===== config.mk =====
export PLATFORM = asap7
export DESIGN_NAME = access_ctrl_gen2_flat
export DESIGN_NICKNAME = d
export VERILOG_FILES = /design/src/rtl/access_ctrl_gen2_pkg.sv /design/src/rtl/access_ctrl_gen2_if.sv /design/src/rtl/access_ctrl_gen2_key_unlock.sv /design/src/rtl/access_ctrl_gen2.sv /design/src/flat_wrapper.sv
export SDC_FILE = /design/constraint.sdc
export NUM_CORES = 1
export LEC_CHECK = 0
export ABC_AREA = 1
export BUFFER_PORTS_ARGS = -buffer_cell BUFx2_ASAP7_75t_R
export CAP_MARGIN = 10
export CORE_MARGIN = 1
export CORE_UTILIZATION = 45
export CORNER = TC
export CTS_CLUSTER_DIAMETER = 10
export DETAILED_ROUTE_END_ITERATION = 6
export PLACE_DENSITY = 0.74
export SYNTH_ARGS = -nofsm -noshare
export SYNTH_HDL_FRONTEND = slang
export SYNTH_SLANG_ARGS = --single-unit

===== constraint.sdc =====
# times in ps, capacitances in fF
create_clock -name clk -period 828 [get_ports clk]
set_clock_uncertainty 20 [all_clocks]
set_input_delay 82.8 -clock clk [delete_from_list [all_inputs] [get_ports clk]]
set_output_delay 82.8 -clock clk [all_outputs]
set_load 0.5 [all_outputs]

===== src/rtl/access_ctrl_gen2_pkg.sv =====
`default_nettype none
// ============================================================================
//  Module      : access_ctrl_pkg
//  Description : Shared types and constants for the key-gated access
//                controller: key FSM states, flow FSM states and the Moore
//                output encoding of each flow state.
//  Revision    : 1.0 - initial release
// ============================================================================
package access_ctrl_pkg;

    typedef enum logic [1:0] {
        ENTRY   = 2'd0,
        ACTIVE  = 2'd1,
        LOCKOUT = 2'd2
    } key_state_t;

    typedef enum logic [2:0] {
        IDLE   = 3'd0,
        RD_ACC = 3'd1,
        WR     = 3'd2,
        SAMPLE = 3'd3,
        TX     = 3'd4
    } flow_state_t;

    // Output encoding, ordered {AccessMem, RWMem, SampleData, TxData, Busy}
    localparam logic [4:0] c_OUT_IDLE   = 5'b00000;
    localparam logic [4:0] c_OUT_RD_ACC = 5'b10001;
    localparam logic [4:0] c_OUT_WR     = 5'b11001;
    localparam logic [4:0] c_OUT_SAMPLE = 5'b00101;
    localparam logic [4:0] c_OUT_TX     = 5'b00011;

endpackage
`default_nettype wire


===== src/rtl/access_ctrl_gen2_if.sv =====
`default_nettype none
// ============================================================================
//  Module      : access_ctrl_gen2_if
//  Description : Command/datapath bundle of the access controller.
//                master : command front end + datapath blocks (drive key,
//                         command, txDone and relock; observe strobes)
//                slave  : the access controller itself
//  Revision    : 1.0 - initial release
// ============================================================================
interface access_ctrl_gen2_if;
    import access_ctrl_pkg::*;

    // Front end -> controller
    logic inputKey;
    logic validCmd;
    logic RW;
    logic txDone;
    logic relock;

    // Controller -> front end / datapath
    logic active;
    logic mode;
    logic lockedOut;
    logic AccessMem;
    logic RWMem;
    logic SampleData;
    logic TxData;
    logic Busy;
    logic txTimeout;

    modport master (
        output inputKey, validCmd, RW, txDone, relock,
        input  active, mode, lockedOut, AccessMem, RWMem, SampleData,
               TxData, Busy, txTimeout
    );

    modport slave (
        input  inputKey, validCmd, RW, txDone, relock,
        output active, mode, lockedOut, AccessMem, RWMem, SampleData,
               TxData, Busy, txTimeout
    );
endinterface
`default_nettype wire


===== src/rtl/access_ctrl_gen2_key_unlock.sv =====
`default_nettype none
// ============================================================================
//  Module      : key_unlock
//  Description : Serial key entry / lockout state machine.
//                Key bits arrive LSB first on validCmd; the strobe after the
//                last key bit carries the mode bit and triggers evaluation.
//                MAX_TRIES consecutive failures hold the block in lockout
//                for LOCK_CYCLES cycles.
//  Ports       : clk, reset           - clock, synchronous active-high reset
//                inputKey, validCmd   - serial bit and its qualifier
//                relock               - return to key entry (level)
//                flowIdle             - command flow is idle (relock gate)
//                active, mode         - unlocked flag, last accepted mode bit
//                lockedOut            - lockout in progress
//  Revision    : 1.0 - initial release
// ============================================================================
module key_unlock
    import access_ctrl_pkg::*;
#(
    parameter int                 KEY_LEN     = 4,
    parameter logic [KEY_LEN-1:0] KEY_VALUE   = 4'b0101,
    parameter int                 MAX_TRIES   = 3,
    parameter int                 LOCK_CYCLES = 16
) (
    input  logic clk,
    input  logic reset,
    input  logic inputKey,
    input  logic validCmd,
    input  logic relock,
    input  logic flowIdle,
    output logic active,
    output logic mode,
    output logic lockedOut
);

    localparam int IDX_W  = $clog2(KEY_LEN + 1);
    localparam int FAIL_W = $clog2(MAX_TRIES + 1);
    localparam int LOCK_W = $clog2(LOCK_CYCLES + 1);

    localparam logic [IDX_W-1:0]  c_IDX_MODE  = IDX_W'(KEY_LEN);
    localparam logic [FAIL_W-1:0] c_FAIL_LAST = FAIL_W'(MAX_TRIES - 1);
    localparam logic [LOCK_W-1:0] c_LOCK_LOAD = LOCK_W'(LOCK_CYCLES);
    localparam logic [LOCK_W-1:0] c_LOCK_ONE  = LOCK_W'(1);

    key_state_t         r_state;
    logic [KEY_LEN-1:0] r_key;
    logic [IDX_W-1:0]   r_idx;
    logic [FAIL_W-1:0]  r_fail;
    logic [LOCK_W-1:0]  r_lock;
    logic               r_active;
    logic               r_mode;
    logic               r_locked;

    always_ff @(posedge clk) begin
        if (reset) begin
            r_state  <= ENTRY;
            r_key    <= '0;
            r_idx    <= '0;
            r_fail   <= '0;
            r_lock   <= '0;
            r_active <= 1'b0;
            r_mode   <= 1'b0;
            r_locked <= 1'b0;
        end else begin
            case (r_state)
                ENTRY: begin
                    if (validCmd) begin
                        if (r_idx != c_IDX_MODE) begin
                            for (int i = 0; i < KEY_LEN; i++) begin
                                if (r_idx == IDX_W'(i)) begin
                                    r_key[i] <= inputKey;
                                end
                            end
                            r_idx <= r_idx + IDX_W'(1);
                        end else if (r_key == KEY_VALUE) begin
                            r_state  <= ACTIVE;
                            r_idx    <= '0;
                            r_fail   <= '0;
                            r_active <= 1'b1;
                            r_mode   <= inputKey;
                        end else begin
                            r_idx  <= '0;
                            r_fail <= r_fail + FAIL_W'(1);
                            if (r_fail == c_FAIL_LAST) begin
                                r_state  <= LOCKOUT;
                                r_lock   <= c_LOCK_LOAD;
                                r_locked <= 1'b1;
                            end
                        end
                    end
                end

                ACTIVE: begin
                    // Relock only takes effect between commands; it also
                    // beats a command strobe arriving in the same cycle.
                    if (flowIdle && relock) begin
                        r_state  <= ENTRY;
                        r_idx    <= '0;
                        r_fail   <= '0;
                        r_active <= 1'b0;
                        r_mode   <= 1'b0;
                    end else if (flowIdle && validCmd) begin
                        r_mode <= inputKey;
                    end
                end

                LOCKOUT: begin
                    // Counter loaded with LOCK_CYCLES on entry; leaving on the
                    // edge that sees 1 gives exactly LOCK_CYCLES locked cycles.
                    if (r_lock == c_LOCK_ONE) begin
                        r_state  <= ENTRY;
                        r_lock   <= '0;
                        r_fail   <= '0;
                        r_locked <= 1'b0;
                    end else begin
                        r_lock <= r_lock - LOCK_W'(1);
                    end
                end

                default: begin
                    r_state  <= ENTRY;
                    r_idx    <= '0;
                    r_fail   <= '0;
                    r_lock   <= '0;
                    r_active <= 1'b0;
                    r_mode   <= 1'b0;
                    r_locked <= 1'b0;
                end
            endcase
        end
    end

    assign active    = r_active;
    assign mode      = r_mode;
    assign lockedOut = r_locked;

endmodule
`default_nettype wire


===== src/rtl/access_ctrl_gen2.sv =====
`default_nettype none
// ============================================================================
//  Module      : access_ctrl_gen2
//  Description : Key-gated access controller. key_unlock arbitrates access;
//                once unlocked, a Moore flow FSM sequences the memory,
//                sample and transmit strobes and bounds the TX wait.
//  Ports       : clk    - clock, rising edge
//                reset  - synchronous, active-high
//                bus    - access_ctrl_gen2_if.slave: inputKey, validCmd, RW,
//                         txDone, relock in; active, mode, lockedOut,
//                         AccessMem, RWMem, SampleData, TxData, Busy,
//                         txTimeout out
//  Revision    : 1.0 - initial release
// ============================================================================
module access_ctrl_gen2
    import access_ctrl_pkg::*;
#(
    parameter int                 KEY_LEN     = 4,
    parameter logic [KEY_LEN-1:0] KEY_VALUE   = 4'b0101,
    parameter int                 MAX_TRIES   = 3,
    parameter int                 LOCK_CYCLES = 16,
    parameter int                 TX_TIMEOUT  = 64
) (
    input  logic               clk,
    input  logic               reset,
    access_ctrl_gen2_if.slave  bus
);

    localparam int              TO_W      = $clog2(TX_TIMEOUT + 1);
    localparam logic [TO_W-1:0] c_TX_LAST = TO_W'(TX_TIMEOUT - 1);

    flow_state_t     r_flow;
    logic [4:0]      r_outs;
    logic [TO_W-1:0] r_tx_cnt;
    logic            r_tx_timeout;

    logic            w_flow_idle;
    logic            w_active;
    logic            w_mode;
    logic            w_locked;

    assign w_flow_idle = (r_flow == IDLE);

    key_unlock #(
        .KEY_LEN     (KEY_LEN),
        .KEY_VALUE   (KEY_VALUE),
        .MAX_TRIES   (MAX_TRIES),
        .LOCK_CYCLES (LOCK_CYCLES)
    ) u_key_unlock (
        .clk       (clk),
        .reset     (reset),
        .inputKey  (bus.inputKey),
        .validCmd  (bus.validCmd),
        .relock    (bus.relock),
        .flowIdle  (w_flow_idle),
        .active    (w_active),
        .mode      (w_mode),
        .lockedOut (w_locked)
    );

    // Outputs are registered alongside the state so each strobe is a clean
    // flop output for the datapath blocks.
    always_ff @(posedge clk) begin
        if (reset) begin
            r_flow       <= IDLE;
            r_outs       <= c_OUT_IDLE;
            r_tx_cnt     <= '0;
            r_tx_timeout <= 1'b0;
        end else begin
            r_tx_timeout <= 1'b0;
            case (r_flow)
                IDLE: begin
                    if (w_active && bus.validCmd && !bus.relock) begin
                        if (!bus.inputKey) begin
                            r_flow <= SAMPLE;
                            r_outs <= c_OUT_SAMPLE;
                        end else if (bus.RW) begin
                            r_flow <= WR;
                            r_outs <= c_OUT_WR;
                        end else begin
                            r_flow <= RD_ACC;
                            r_outs <= c_OUT_RD_ACC;
                        end
                    end
                end

                RD_ACC: begin
                    r_flow <= SAMPLE;
                    r_outs <= c_OUT_SAMPLE;
                end

                WR: begin
                    r_flow <= IDLE;
                    r_outs <= c_OUT_IDLE;
                end

                SAMPLE: begin
                    r_flow   <= TX;
                    r_outs   <= c_OUT_TX;
                    r_tx_cnt <= '0;
                end

                TX: begin
                    // txDone has priority so a completion on the final
                    // allowed cycle is not reported as a timeout.
                    if (bus.txDone) begin
                        r_flow <= IDLE;
                        r_outs <= c_OUT_IDLE;
                    end else if (r_tx_cnt == c_TX_LAST) begin
                        r_flow       <= IDLE;
                        r_outs       <= c_OUT_IDLE;
                        r_tx_timeout <= 1'b1;
                    end else begin
                        r_tx_cnt <= r_tx_cnt + TO_W'(1);
                    end
                end

                default: begin
                    r_flow <= IDLE;
                    r_outs <= c_OUT_IDLE;
                end
            endcase
        end
    end

    assign bus.active     = w_active;
    assign bus.mode       = w_mode;
    assign bus.lockedOut  = w_locked;
    assign bus.AccessMem  = r_outs[4];
    assign bus.RWMem      = r_outs[3];
    assign bus.SampleData = r_outs[2];
    assign bus.TxData     = r_outs[1];
    assign bus.Busy       = r_outs[0];
    assign bus.txTimeout  = r_tx_timeout;

endmodule
`default_nettype wire


===== src/flat_wrapper.sv =====
// flat-port wrapper written by rule: the top's interface ports become plain ports
module access_ctrl_gen2_flat import access_ctrl_pkg::*;
#(
    parameter int                 KEY_LEN     = 4,
    parameter logic [KEY_LEN-1:0] KEY_VALUE   = 4'b0101,
    parameter int                 MAX_TRIES   = 3,
    parameter int                 LOCK_CYCLES = 16,
    parameter int                 TX_TIMEOUT  = 64
)
  (clk, reset, bus_inputKey, bus_validCmd, bus_RW, bus_txDone, bus_relock, bus_active, bus_mode, bus_lockedOut, bus_AccessMem, bus_RWMem, bus_SampleData, bus_TxData, bus_Busy, bus_txTimeout);
  access_ctrl_gen2_if bus_i ();
  input  logic clk;
  input  logic reset;
  input wire logic [$bits(bus_i.inputKey)-1:0] bus_inputKey;
  input wire logic [$bits(bus_i.validCmd)-1:0] bus_validCmd;
  input wire logic [$bits(bus_i.RW)-1:0] bus_RW;
  input wire logic [$bits(bus_i.txDone)-1:0] bus_txDone;
  input wire logic [$bits(bus_i.relock)-1:0] bus_relock;
  output wire logic [$bits(bus_i.active)-1:0] bus_active;
  output wire logic [$bits(bus_i.mode)-1:0] bus_mode;
  output wire logic [$bits(bus_i.lockedOut)-1:0] bus_lockedOut;
  output wire logic [$bits(bus_i.AccessMem)-1:0] bus_AccessMem;
  output wire logic [$bits(bus_i.RWMem)-1:0] bus_RWMem;
  output wire logic [$bits(bus_i.SampleData)-1:0] bus_SampleData;
  output wire logic [$bits(bus_i.TxData)-1:0] bus_TxData;
  output wire logic [$bits(bus_i.Busy)-1:0] bus_Busy;
  output wire logic [$bits(bus_i.txTimeout)-1:0] bus_txTimeout;
  assign bus_i.inputKey = bus_inputKey;
  assign bus_i.validCmd = bus_validCmd;
  assign bus_i.RW = bus_RW;
  assign bus_i.txDone = bus_txDone;
  assign bus_i.relock = bus_relock;
  assign bus_active = bus_i.active;
  assign bus_mode = bus_i.mode;
  assign bus_lockedOut = bus_i.lockedOut;
  assign bus_AccessMem = bus_i.AccessMem;
  assign bus_RWMem = bus_i.RWMem;
  assign bus_SampleData = bus_i.SampleData;
  assign bus_TxData = bus_i.TxData;
  assign bus_Busy = bus_i.Busy;
  assign bus_txTimeout = bus_i.txTimeout;
  access_ctrl_gen2 #(.KEY_LEN(KEY_LEN), .KEY_VALUE(KEY_VALUE), .MAX_TRIES(MAX_TRIES), .LOCK_CYCLES(LOCK_CYCLES), .TX_TIMEOUT(TX_TIMEOUT)) u_core (.clk(clk), .reset(reset), .bus(bus_i));
endmodule

; ---- Word level (Yosys, flattened, before mapping)
; Cells that the tools add are included.
[op_classes]
add_sub_neg = 4
n_eq_ne = 26
mux = 54
n_bitwise = 3
reduce_logical = 23
[op_table]
columns = operator, n
row1 = $mux W5, 9
row2 = $mux W3, 7
row3 = $mux W2, 10
row4 = $pmux W5 S4, 1
row5 = $reduce_and A4 Y1, 5
row6 = $reduce_and A5 Y1, 4
row7 = $ne A2 B2 Y1 const B, 9
row8 = $mux W1, 15
row9 = $pmux W5 S3, 1
row10 = $mux W7, 2
row11 = $pmux W7 S2, 1
row12 = $pmux W2 S3, 2
row13 = $pmux W3 S4, 1
row14 = $eq A3 B2 Y1 const B, 3
row15 = $ne A3 B3 Y1 const B, 3
row16 = $pmux W1 S3, 3
row17 = $pmux W3 S3, 1
row18 = $add A7 B1 Y7 const B, 1
row19 = $eq A7 B6 Y1 const B, 1
row20 = $eq A3 B1 Y1 const B, 2
row21 = $logic_not A3 Y1, 2
row22 = $reduce_and A3 Y1, 2
row23 = $reduce_and A6 Y1, 1
row24 = $eq A5 B1 Y1 const B, 1
row25 = 17 further kinds, 23
[totals]
register_bits = 35
in_bits = 7
elab_cells = 125

; ---- Longest topological paths before layout
; Gate-level depths: netlist (run 1).
[logic_depth]
depth_word = 6
mapped_depth = 9
depth_no_buf = 8

; ---- Hierarchy
; From an unflattened synthesis (run 1), not the netlist that was laid out.
[hier_totals]
cells_unflattened = 275
area_unflattened_um2 = 32.805
[by_module_without_submodules]
columns = module, n_inst, cells_each, area_each_um2, seq_area_each_um2
row1 = key_unlock, 1, 154, 18.415, 5.540
row2 = access_ctrl_gen2, 1, 121, 14.390, 4.374

; ---- Worst setup path before layout (run 1)
; No wires, ideal clock.
[synth_timing]
path_type = register to register
from = register u_core.u_key_unlock.r_state[1]
to = register u_core.u_key_unlock.r_fail[0]
setup_ps = 20.2
t_arrival_ps = 235.4
path_slack_ps = 552.4
path_stages_with_launch = 8
period_less_slack_ps = 275.6
path_cell_list = DFFHQNx1 -> INVx3 -> NOR2x1 -> INVx1 -> AOI21x1 -> NOR3x2 -> XOR2x2 -> NOR2x2
[synth_between]
elab_chain_len = 3
elab_cells_between_ends = 9
cone_classes = eq/ne (6) / mux (1) / reduce/logical (2)
[synth_lines]
columns = item, line
row1 = "start, declared", access_ctrl_gen2_key_unlock.sv:45  ; key_state_t r_state;
row2 = "start signal, assigned", access_ctrl_gen2_key_unlock.sv:56  ; r_state <= ENTRY;
row3 = "start signal, assigned", access_ctrl_gen2_key_unlock.sv:76  ; r_state <= ACTIVE;
row4 = "start signal, assigned", access_ctrl_gen2_key_unlock.sv:85  ; r_state <= LOCKOUT;
row5 = $eq A2 B2 Y1 (tied with other cells), access_ctrl_gen2_key_unlock.sv:65  ; case (r_state)
row6 = $ne A2 B2 Y1 (no line), --
row7 = $reduce_and A4 Y1 (no line), --
row8 = "end signal, assigned", access_ctrl_gen2_key_unlock.sv:83  ; r_fail <= r_fail + FAIL_W'(1);
row9 = "end, declared", access_ctrl_gen2_key_unlock.sv:48  ; logic [FAIL_W-1:0] r_fail;
; Several ways; a longest one is shown, not always the timed one.
; A chain may end at the register's enable or synchronous reset.

==> results.json, run 1 <==
{
  "synth_comb_area_leader": "simple AND/OR/NAND/NOR gates",
  "top_usage_layer": "M2",
  "finalHoldViolations": 0,
  "critPathLaunch": "u_core.r_outs[1]",
  "crit_path_start_kind": "flop",
  "dieArea_um2": 109,
  "power.density_mw_per_mm2": 2530,
  "required_ps": 849,
  "cts_setup_buffers": 0,
  "clock_latency_ps": 53,
  "grt_pass1_vias": 1968,
  "drive_above_1_share": 0.234,
  "start_util": 0.472,
  "vias": 2031,
  "timing.rr.start": "u_core.r_outs[1]",
  "cts_sinks": 34,
  "numCtsBuffers": 5,
  "core_area_um2": 67.8,
  "finalWirelength_um": 466,
  "path_clk_slew_ps": 34,
  "place.detailed.hpwl_um": 364,
  "firstDrtPassIters": 2,
  "drtIter0Drc": 27,
  "cts_tree": "done",
  "postCtsHoldBufs": 0,
  "synth-simple-area-share": 0.341,
  "status": "complete, no violations",
  "antennaDiodeCount": 0,
  "worstPathArrival_ps": 321,
  "clockBufferDepth": 2,
  "worstHoldPathType": "in2reg",
  "slew_violations": 0,
  "vias_per_cell": 5.79,
  "grt_use_m2": 0.121,
  "utilization": 0.517,
  "ys_seq_area_frac": 0.310,
  "grt_util_m4": 0.0181,
  "num-nets-final": 297,
  "setup_tns_ps": 0,
  "rsz0062_at_grt": "false",
  "syn_nets": 280,
  "post_cts_resized": 0,
  "syn_to_final_growth_pct": 9.66,
  "slew_headroom": 0.533,
  "ys_types": 23,
  "r2r_end": "u_core.r_tx_cnt[6]",
  "crit_type": "reg2reg",
  "ios": 16,
  "crit_fanout": 10,
  "rrSetupSlack_ps": 527,
  "grt_overflow": 0,
  "period_needed_ps": 301,
  "fmax_mhz": 3330,
  "synth_adder_area_share": 0,
  "netlist_area_um2": 32.0,
  "endpoint": "u_core.r_tx_cnt[6]",
  "reg2reg_depth": 7,
  "synth-xor-area-share": 0.0100,
  "synthCells": 273,
  "ir_worst_vdd_mv": 0.533,
  "synth_compound_area_frac": 0.244,
  "period_share": 0.363,
  "grt_use_m3": 0.116,
  "hold_ws_ps": 35.7,
  "ys_ff_latch": 34,
  "ys_warn_count": 1,
  "syn_area_per_cell_um2": 0.117,
  "grt_max_degree": 22,
  "fillers": 385,
  "mostFrequentLayoutCells": "INVx1, NAND2x1, AOI21x1, DFFHQNx1, NOR2x1",
  "htree_levels": 2,
  "wire_per_inst_um": 1.33,
  "rows": 30,
  "worst_pin_slew_ps": 149,
  "io_buffer_count": 15,
  "gp_congestion": 0.512,
  "end_kind": "flop",
  "clockRootBuffer": "BUFx2",
  "ant_nets": 0,
  "power_leakage_nw": 32.0,
  "total_power_uw": 88.6,
  "grt_pass1_wl_um": 826,
  "grt_usage": 0.0570,
  "drc": 0,
  "cap_violations": 0,
  "die_w_um": 10.4,
  "finalSetupViolCount": 0,
  "final_common_cell": "INVx1",
  "die-height_um": 10.4
}
Yosys cell counts, drive strengths merged:
| cell | number | area [µm²] |
|---|---|---|
| AND2 | 11 | 0.962 |
| AND3 | 11 | 0.962 |
| AND4 | 2 | 0.204 |
| AO21 | 7 | 0.612 |
| AOI21 | 36 | 4.20 |
| BUF | 5 | 0.510 |
| DFFHQN | 34 | 9.91 |
| INV | 53 | 2.54 |
| NAND2 | 43 | 4.05 |
| NAND3 | 4 | 0.642 |
| NOR2 | 34 | 3.38 |
| NOR3 | 3 | 0.612 |
| OA21 | 11 | 1.12 |
| OAI21 | 16 | 1.87 |
| OR3 | 1 | 0.0875 |
| XOR2 | 2 | 0.321 |
power breakdown:
group,switching [mW],total [mW],internal (mW)
combinational,0.00462,0.00738,0.00274
sequential,0.000912,0.0499,0.0490
clock,0.0168,0.0314,0.0145
total,0.0224,0.0886,0.0662
worst max-delay path, stage by stage, from the launching register on:
cell      delay (ps)
DFFHQNx1          77
INVx4             13
AND3x1            61
AND2x2            40
INVx2              9
OAI21x1           26
NOR2x2            29
NOR2x2            13
per-layer routing:
layer | routed length (µm) | part of all wire
M3 | 230 | 0.49
M7 | 0 | 0
M2 | 193 | 0.41
M6 | 0 | 0
M4 | 25 | 0.054
M5 | 16 | 0.034
kinds of logic after synthesis:
family	count (synthesis)
buffers and inverters	58
xor gates and xnor gates	2
DFF	34
AOI/OAI and AO/OA	70
and+or+nand+nor	109
per-stage QoR:
stage          worst slack [ps]  instance area (µm²)  std cells
2_1_floorplan               552                 32.0        273
3_3_place_gp                480                 34.3        343
3_5_place_dp                478                 34.3        343
4_1_cts                     526                 35.1        351
5_1_grt                     514                 35.1        351
6_report                    527                 35.1        351
registers in the layout (all words and copies together), names as in the netlist:
| name | cells |
|---|---|
| u_core.bus.txTimeout | 1 |
| u_core.r_flow | 2 |
| u_core.r_outs | 5 |
| u_core.r_tx_cnt | 7 |
| u_core.u_key_unlock.active | 1 |
| u_core.u_key_unlock.lockedOut | 1 |
| u_core.u_key_unlock.mode | 1 |
| u_core.u_key_unlock.r_fail | 2 |
| u_core.u_key_unlock.r_idx | 3 |
| u_core.u_key_unlock.r_key | 4 |
| u_core.u_key_unlock.r_lock | 5 |
| u_core.u_key_unlock.r_state | 2 |
how the worst min path moves through the flow:
stage                                       start                            end  depth (start not counted)
floorplan           u_core.u_key_unlock.lockedOut  u_core.u_key_unlock.lockedOut                          3
global placement    u_core.u_key_unlock.lockedOut  u_core.u_key_unlock.lockedOut                          3
detailed placement  u_core.u_key_unlock.lockedOut  u_core.u_key_unlock.lockedOut                          3
CTS                                  bus_inputKey   u_core.u_key_unlock.r_key[1]                          3
global route                           bus_txDone           u_core.bus.txTimeout                          3
finish                               bus_inputKey   u_core.u_key_unlock.r_key[1]                          3
layout make-up:
type | instances | area [µm²] | share of cell area
inverter | 53 | 2.54 | 0.0723
sequential | 34 | 9.91 | 0.283
multi-input combinational | 181 | 19.0 | 0.542
clock buffer | 8 | 0.758 | 0.0216
timing repair buffer | 15 | 1.09 | 0.0312
tap | 60 | 1.75 | 0.0499
No activity file was read; power rests on OpenSTA's default activity.
==> run 2, diff against run 1 <==
--- a/config.mk
+++ b/config.mk
@@ -13,7 +13,7 @@
 export CORNER = TC
 export CTS_CLUSTER_DIAMETER = 10
 export DETAILED_ROUTE_END_ITERATION = 6
-export PLACE_DENSITY = 0.74
+export PLACE_DENSITY = 0.77
 export SYNTH_ARGS = -nofsm -noshare
 export SYNTH_HDL_FRONTEND = slang
 export SYNTH_SLANG_ARGS = --single-unit
==> constraint.sdc (replaced) <==
# times in ps, capacitances in fF
create_clock -name clk -period 260 [get_ports clk]
set_clock_uncertainty 20 [all_clocks]
set_input_delay 26 -clock clk [delete_from_list [all_inputs] [get_ports clk]]
set_output_delay 26 -clock clk [all_outputs]
set_load 0.5 [all_outputs]
==> results.json, run 2 (synthesized netlist as in run 1, its figures left out) <==
{
  "die-height_um": 10.4,
  "ant_nets": 0,
  "min-delay-start": "reset",
  "drive_above_1_share": 0.407,
  "hold_end": "u_core.r_tx_cnt[0]",
  "finalWirelength_um": 546,
  "slew_violations": 0,
  "mostFrequentLayoutCells": "BUFx3, INVx1, AOI21x1, NAND2x1, DFFHQNx1",
  "vias": 2337,
  "antennaDiodeCount": 0,
  "worst_pin_slew_ps": 94.2,
  "rsz0062_at_grt": "true",
  "pwr-share-comb": 0.111,
  "cts_tree": "done",
  "p_sw_uw": 71.4,
  "grt_pass1_wl_um": 937,
  "slowest_stage": "DFFHQNx1",
  "violations": "negative setup slack",
  "crit_chain": "BUFx3 -> NAND2x2 -> NOR2x2 -> AOI21x1 -> BUFx6f -> OAI21x1 -> BUFx3 -> NAND3x1 -> AOI21x1",
  "finalHoldViolations": 0,
  "reg_top3": "u_core.r_tx_cnt (7), u_core.r_outs (5), u_core.u_key_unlock.r_lock (5)",
  "path_clk_slew_ps": 34,
  "worstHoldPathType": "in2reg",
  "rows": 30,
  "period_share": 1.02,
  "ios": 16,
  "cap_violations": 0,
  "crit_type": "reg2reg",
  "firstDrtPassIters": 2,
  "final_common_cell": "BUFx3",
  "path_delay_family": "buffers and inverters",
  "fmax_mhz": 3770,
  "numCtsBuffers": 5,
  "clkPwrFrac": 0.307,
  "top_register": "u_core.r_tx_cnt",
  "syn_to_final_growth_pct": 28.3,
  "grt_pass1_vias": 2289,
  "die_w_um": 10.4,
  "ir_worst_vdd_mv": 1.96,
  "clock_latency_ps": 53,
  "status": "complete, but fails checks",
  "grt_max_degree": 14,
  "drtIter0Drc": 20,
  "power_leakage_nw": 44.6,
  "worstHoldPathCells": 4,
  "core_area_um2": 67.8,
  "clockRootBuffer": "BUFx2",
  "wire_per_inst_um": 1.33,
  "dieArea_um2": 109,
  "place.detailed.hpwl_um": 415,
  "fillers": 355,
  "place_inst": 388,
  "layout_setup_ws_ps": -5.19,
  "max_stage_delay_ps": 68,
  "htree_levels": 2,
  "drc": 0,
  "r2r_end": "u_core.u_key_unlock.mode",
  "cts_sinks": 34,
  "clockBufferDepth": 2,
  "pwr-share-seq": 0.582,
  "internal_power_uw": 199,
  "multi_input_area_um2": 19.6,
  "path_buf_inv": 3,
  "gp_congestion": 0.533,
  "post-place-ws_ps": -9.02,
  "reg2reg_depth": 9,
  "end_kind": "flop",
  "crit_fanout": 3,
  "period_needed_ps": 265,
  "vias_per_cell": 5.69,
  "instances_no_fill": 411,
  "finalSetupViolCount": 11,
  "largest_register_ffs": 7,
  "timing.rr.start": "u_core.r_outs[1]",
  "start_util": 0.472,
  "crit_path_start_kind": "flop",
  "regArea_um2": 9.94,
  "io_buffer_count": 15,
  "rrSetupSlack_ps": -5,
  "grt_overflow": 0,
  "worstPathArrival_ps": 297,
  "num-nets-final": 357,
  "power.density_mw_per_mm2": 6600,
  "required_ps": 292,
  "p_sw_frac": 0.264,
  "crit_cells": 9,
  "slew_headroom": 0.705,
  "grt_usage": 0.0652
}
-- run 2: cell count changes in the layout (fill, tap and decap cells not counted), sizes merged --
cell	previous run	this run
BUF	23	83
-- run 2: final cells by class --
class / instances / area share
multi-input cells: 181 / 0.478
flip-flops and latches: 34 / 0.242
repair buffers: 75 / 0.159
inverters: 53 / 0.0636
well taps: 60 / 0.0426
clock buffers: 8 / 0.0142
-- run 2: how the worst max path moves through the flow --
stage / startpoint / endpoint / slack (ps)
finish: u_core.r_outs[1] / u_core.u_key_unlock.mode / -5
global route: u_core.r_outs[1] / u_core.u_key_unlock.r_fail[0] / -13
CTS: u_core.r_outs[1] / u_core.u_key_unlock.r_fail[0] / -10
detailed placement: u_core.r_outs[1] / u_core.u_key_unlock.r_fail[0] / -9
global placement: u_core.r_outs[1] / u_core.u_key_unlock.r_fail[0] / -5
floorplan: u_core.r_tx_cnt[0] / u_core.r_tx_cnt[6] / -8
-- run 2: power by group through the flow --
stage          Sequential [mW]  Combinational, mW  Clock, mW
3_5_place_dp             0.165             0.0281          0
3_3_place_gp             0.165             0.0278          0
6_report                 0.158             0.0300     0.0832
4_1_cts                  0.158             0.0300     0.0837
5_1_grt                  0.158             0.0314     0.0885
2_1_floorplan            0.165             0.0213          0
-- run 2: tightest hold or removal path: cells and delay by family --
| kind | cells | cell delay [ps] |
|---|---|---|
| AOI/OAI and AO/OA | 1 | 10 |
| buffers and inverters | 3 | 58 |
-- run 2: metrics by stage --
stage          instance area [µm²]  hold slack [ps]  utilization  setup TNS [ps]  power, mW
6_report                      41.0             4.00        0.605           -24.7      0.271
5_1_grt                       41.0             1.14        0.605            -190      0.278
4_1_cts                       39.9             3.74        0.588           -76.4      0.271
3_5_place_dp                  38.4             39.0        0.567           -78.0      0.193
3_3_place_gp                  38.4             39.0        0.567           -34.1      0.192
2_1_floorplan                 32.0             10.7            -           -40.3      0.186
-- run 2: metal layers --
| layer | GRT usage | share of wire | routed length [µm] |
|---|---|---|---|
| M7 | 0 | 0 | 0 |
| M6 | 0 | 0 | 0 |
| M5 | 0.0181 | 0.022 | 12 |
| M4 | 0.0222 | 0.053 | 29 |
| M3 | 0.138 | 0.53 | 288 |
| M2 | 0.137 | 0.39 | 215 |
-- run 2: repair_timing --
action,4_1_cts,5_1_grt
cloned,0,0
resized for setup,0,14
setup buffers,3,5
pin swaps,3,11
hold endpoints to repair,16,0
setup endpoints to repair,19,29
hold buffers,7,0
==> run 3, diff against run 2 <==
--- a/config.mk
+++ b/config.mk
@@ -9,11 +9,11 @@
 export BUFFER_PORTS_ARGS = -buffer_cell BUFx2_ASAP7_75t_R
 export CAP_MARGIN = 10
 export CORE_MARGIN = 1
-export CORE_UTILIZATION = 45
+export CORE_UTILIZATION = 55
 export CORNER = TC
 export CTS_CLUSTER_DIAMETER = 10
 export DETAILED_ROUTE_END_ITERATION = 6
-export PLACE_DENSITY = 0.77
+export PLACE_DENSITY = 0.88
 export SYNTH_ARGS = -nofsm -noshare
 export SYNTH_HDL_FRONTEND = slang
 export SYNTH_SLANG_ARGS = --single-unit
==> results.json, run 3 (synthesized netlist as in run 1, its figures left out) <==
{
  "path_delay_family": "flip-flops",
  "grt_usage": 0.0830,
  "grt_pass1_wl_um": 970,
  "power_leakage_nw": 46.6,
  "final_area_um2": 42.0,
  "die-height_um": 9.63,
  "place.detailed.hpwl_um": 414,
  "largest_register_ffs": 7,
  "crit_type": "reg2reg",
  "clockBufferDepth": 2,
  "required_ps": 279,
  "ir_worst_vdd_mv": 2.06,
  "power.density_mw_per_mm2": 6520,
  "grt_pass1_vias": 2325,
  "top_register": "u_core.r_tx_cnt",
  "die_w_um": 9.63,
  "ios": 16,
  "antennaDiodeCount": 0,
  "drtIter0Drc": 36,
  "clkPwrFrac": 0.313,
  "dieArea_um2": 92.7,
  "place_area_um2": 38.0,
  "hold_end": "u_core.r_flow[1]",
  "ant_nets": 0,
  "vias": 2463,
  "p_sw_uw": 73.5,
  "period_needed_ps": 270,
  "syn_to_final_growth_pct": 31.2,
  "grt_overflow": 0,
  "vias_per_cell": 6.01,
  "io_buffer_count": 15,
  "mostFrequentLayoutCells": "BUFx3, INVx1, AOI21x1, DFFHQNx1, NAND2x1",
  "r2r_end": "u_core.u_key_unlock.r_state[1]",
  "numCtsBuffers": 5,
  "crit_path_start_kind": "flop",
  "num-nets-final": 362,
  "end_kind": "flop",
  "slew_headroom": 0.703,
  "finalSetupViolCount": 19,
  "crit_chain": "NAND2x2 -> AOI21x1 -> BUFx6f -> NOR3x2 -> BUFx6f -> AOI21x1 -> NOR2x2",
  "worstPathArrival_ps": 289,
  "crit_fanout": 7,
  "clockRootBuffer": "BUFx2",
  "reg2reg_depth": 7,
  "slowest_stage": "DFFHQNx2",
  "status": "complete, but fails checks",
  "firstDrtPassIters": 3,
  "timing.rr.start": "u_core.u_key_unlock.r_state[0]",
  "min-delay-start": "bus_RW",
  "path_clk_slew_ps": 33,
  "clock_latency_ps": 53,
  "post-place-ws_ps": -8.07,
  "pwr-share-comb": 0.111,
  "worst_pin_slew_ps": 95.0,
  "drc": 0,
  "max_stage_delay_ps": 84,
  "fmax_mhz": 3700,
  "finalWirelength_um": 613,
  "p_sw_frac": 0.268,
  "grt_max_degree": 21,
  "cap_violations": 0,
  "worstHoldPathCells": 4,
  "core_area_um2": 55.1,
  "cts_sinks": 34,
  "gp_congestion": 0.537,
  "start_util": 0.580,
  "layout_setup_ws_ps": -10.2,
  "rows": 27,
  "rrSetupSlack_ps": -10,
  "slew_violations": 0,
  "htree_levels": 2,
  "finalHoldViolations": 0,
  "period_share": 1.04,
  "reg_top3": "u_core.r_tx_cnt (7), u_core.r_outs (5), u_core.u_key_unlock.r_lock (5)",
  "internal_power_uw": 200,
  "final_common_cell": "BUFx3",
  "wire_per_inst_um": 1.50,
  "cts_tree": "done",
  "hold_ws_ps": 4.57,
  "violations": "negative setup slack",
  "rsz0062_at_grt": "true",
  "path_buf_inv": 2,
  "drive_above_1_share": 0.433,
  "worstHoldPathType": "in2reg",
  "pwr-share-seq": 0.576
}
-- run 3: final cells by class --
type / count / area (µm²)
Clock buffer: 7 / 0.554
Clock inverter: 1 / 0.0729
Fill cell: 237 / 13.1
Inverter: 53 / 2.58
Multi-Input combinational cell: 181 / 20.1
Sequential cell: 34 / 9.94
Tap cell: 54 / 1.57
Timing Repair Buffer: 80 / 7.10
-- run 3: tightest hold or removal path, stage by stage --
cell,delay (ps)
BUFx2,15
BUFx2,19
AO21x1,21
AND3x1,15
-- run 3: timing repair --
| item | in CTS | in global routing |
|---|---|---|
| hold endpoints to repair | 14 | 0 |
| endpoints found under the setup margin | 25 | 29 |
| setup buffers | 8 | 9 |
| hold buffers | 6 | 0 |
| gates resized for setup | 6 | 17 |
| pin swaps | 10 | 25 |
-- run 3: per-stage QoR --
step,TNS [ps],power (mW),util,cells
after floorplan,-40.3,0.186,-,273
after global placement,-19.5,0.192,0.690,379
after detailed placement,-46.2,0.193,0.690,379
after CTS,-114,0.274,0.729,401
after global routing,-260,0.281,0.762,410
final,-77.5,0.274,0.762,410
-- run 3: power by group through the flow --
stage	clock network, mW	logic (mW)	registers [mW]
detailed placement	0	0.0280	0.165
floorplan	0	0.0213	0.165
finish	0.0857	0.0304	0.158
global route	0.0915	0.0316	0.158
CTS	0.0866	0.0299	0.158
global placement	0	0.0275	0.165
-- run 3: layer usage --
layer  wire length (µm)  GRT usage  up-vias  share of wire
M6                    0          0        0              0
M1                    -          -     1015              -
M4                   44     0.0227       14          0.072
M7                    0          0        -              0
M3                  342      0.183      107           0.56
M5                   10     0.0203        0          0.016
M2                  214      0.174     1327           0.35
-- run 3: worst max path at each step --
stage	start	cells past startpoint	slack, ps	endpoint
6_report	u_core.u_key_unlock.r_state[0]	7	-10	u_core.u_key_unlock.r_state[1]
5_1_grt	u_core.u_key_unlock.r_state[0]	8	-15	u_core.u_key_unlock.r_state[1]
4_1_cts	u_core.r_outs[1]	8	-15	u_core.u_key_unlock.r_idx[2]
3_5_place_dp	u_core.r_outs[1]	7	-8	u_core.r_outs[1]
3_3_place_gp	u_core.r_outs[1]	7	-5	u_core.r_outs[1]
2_1_floorplan	u_core.r_tx_cnt[0]	7	-8	u_core.r_tx_cnt[6]
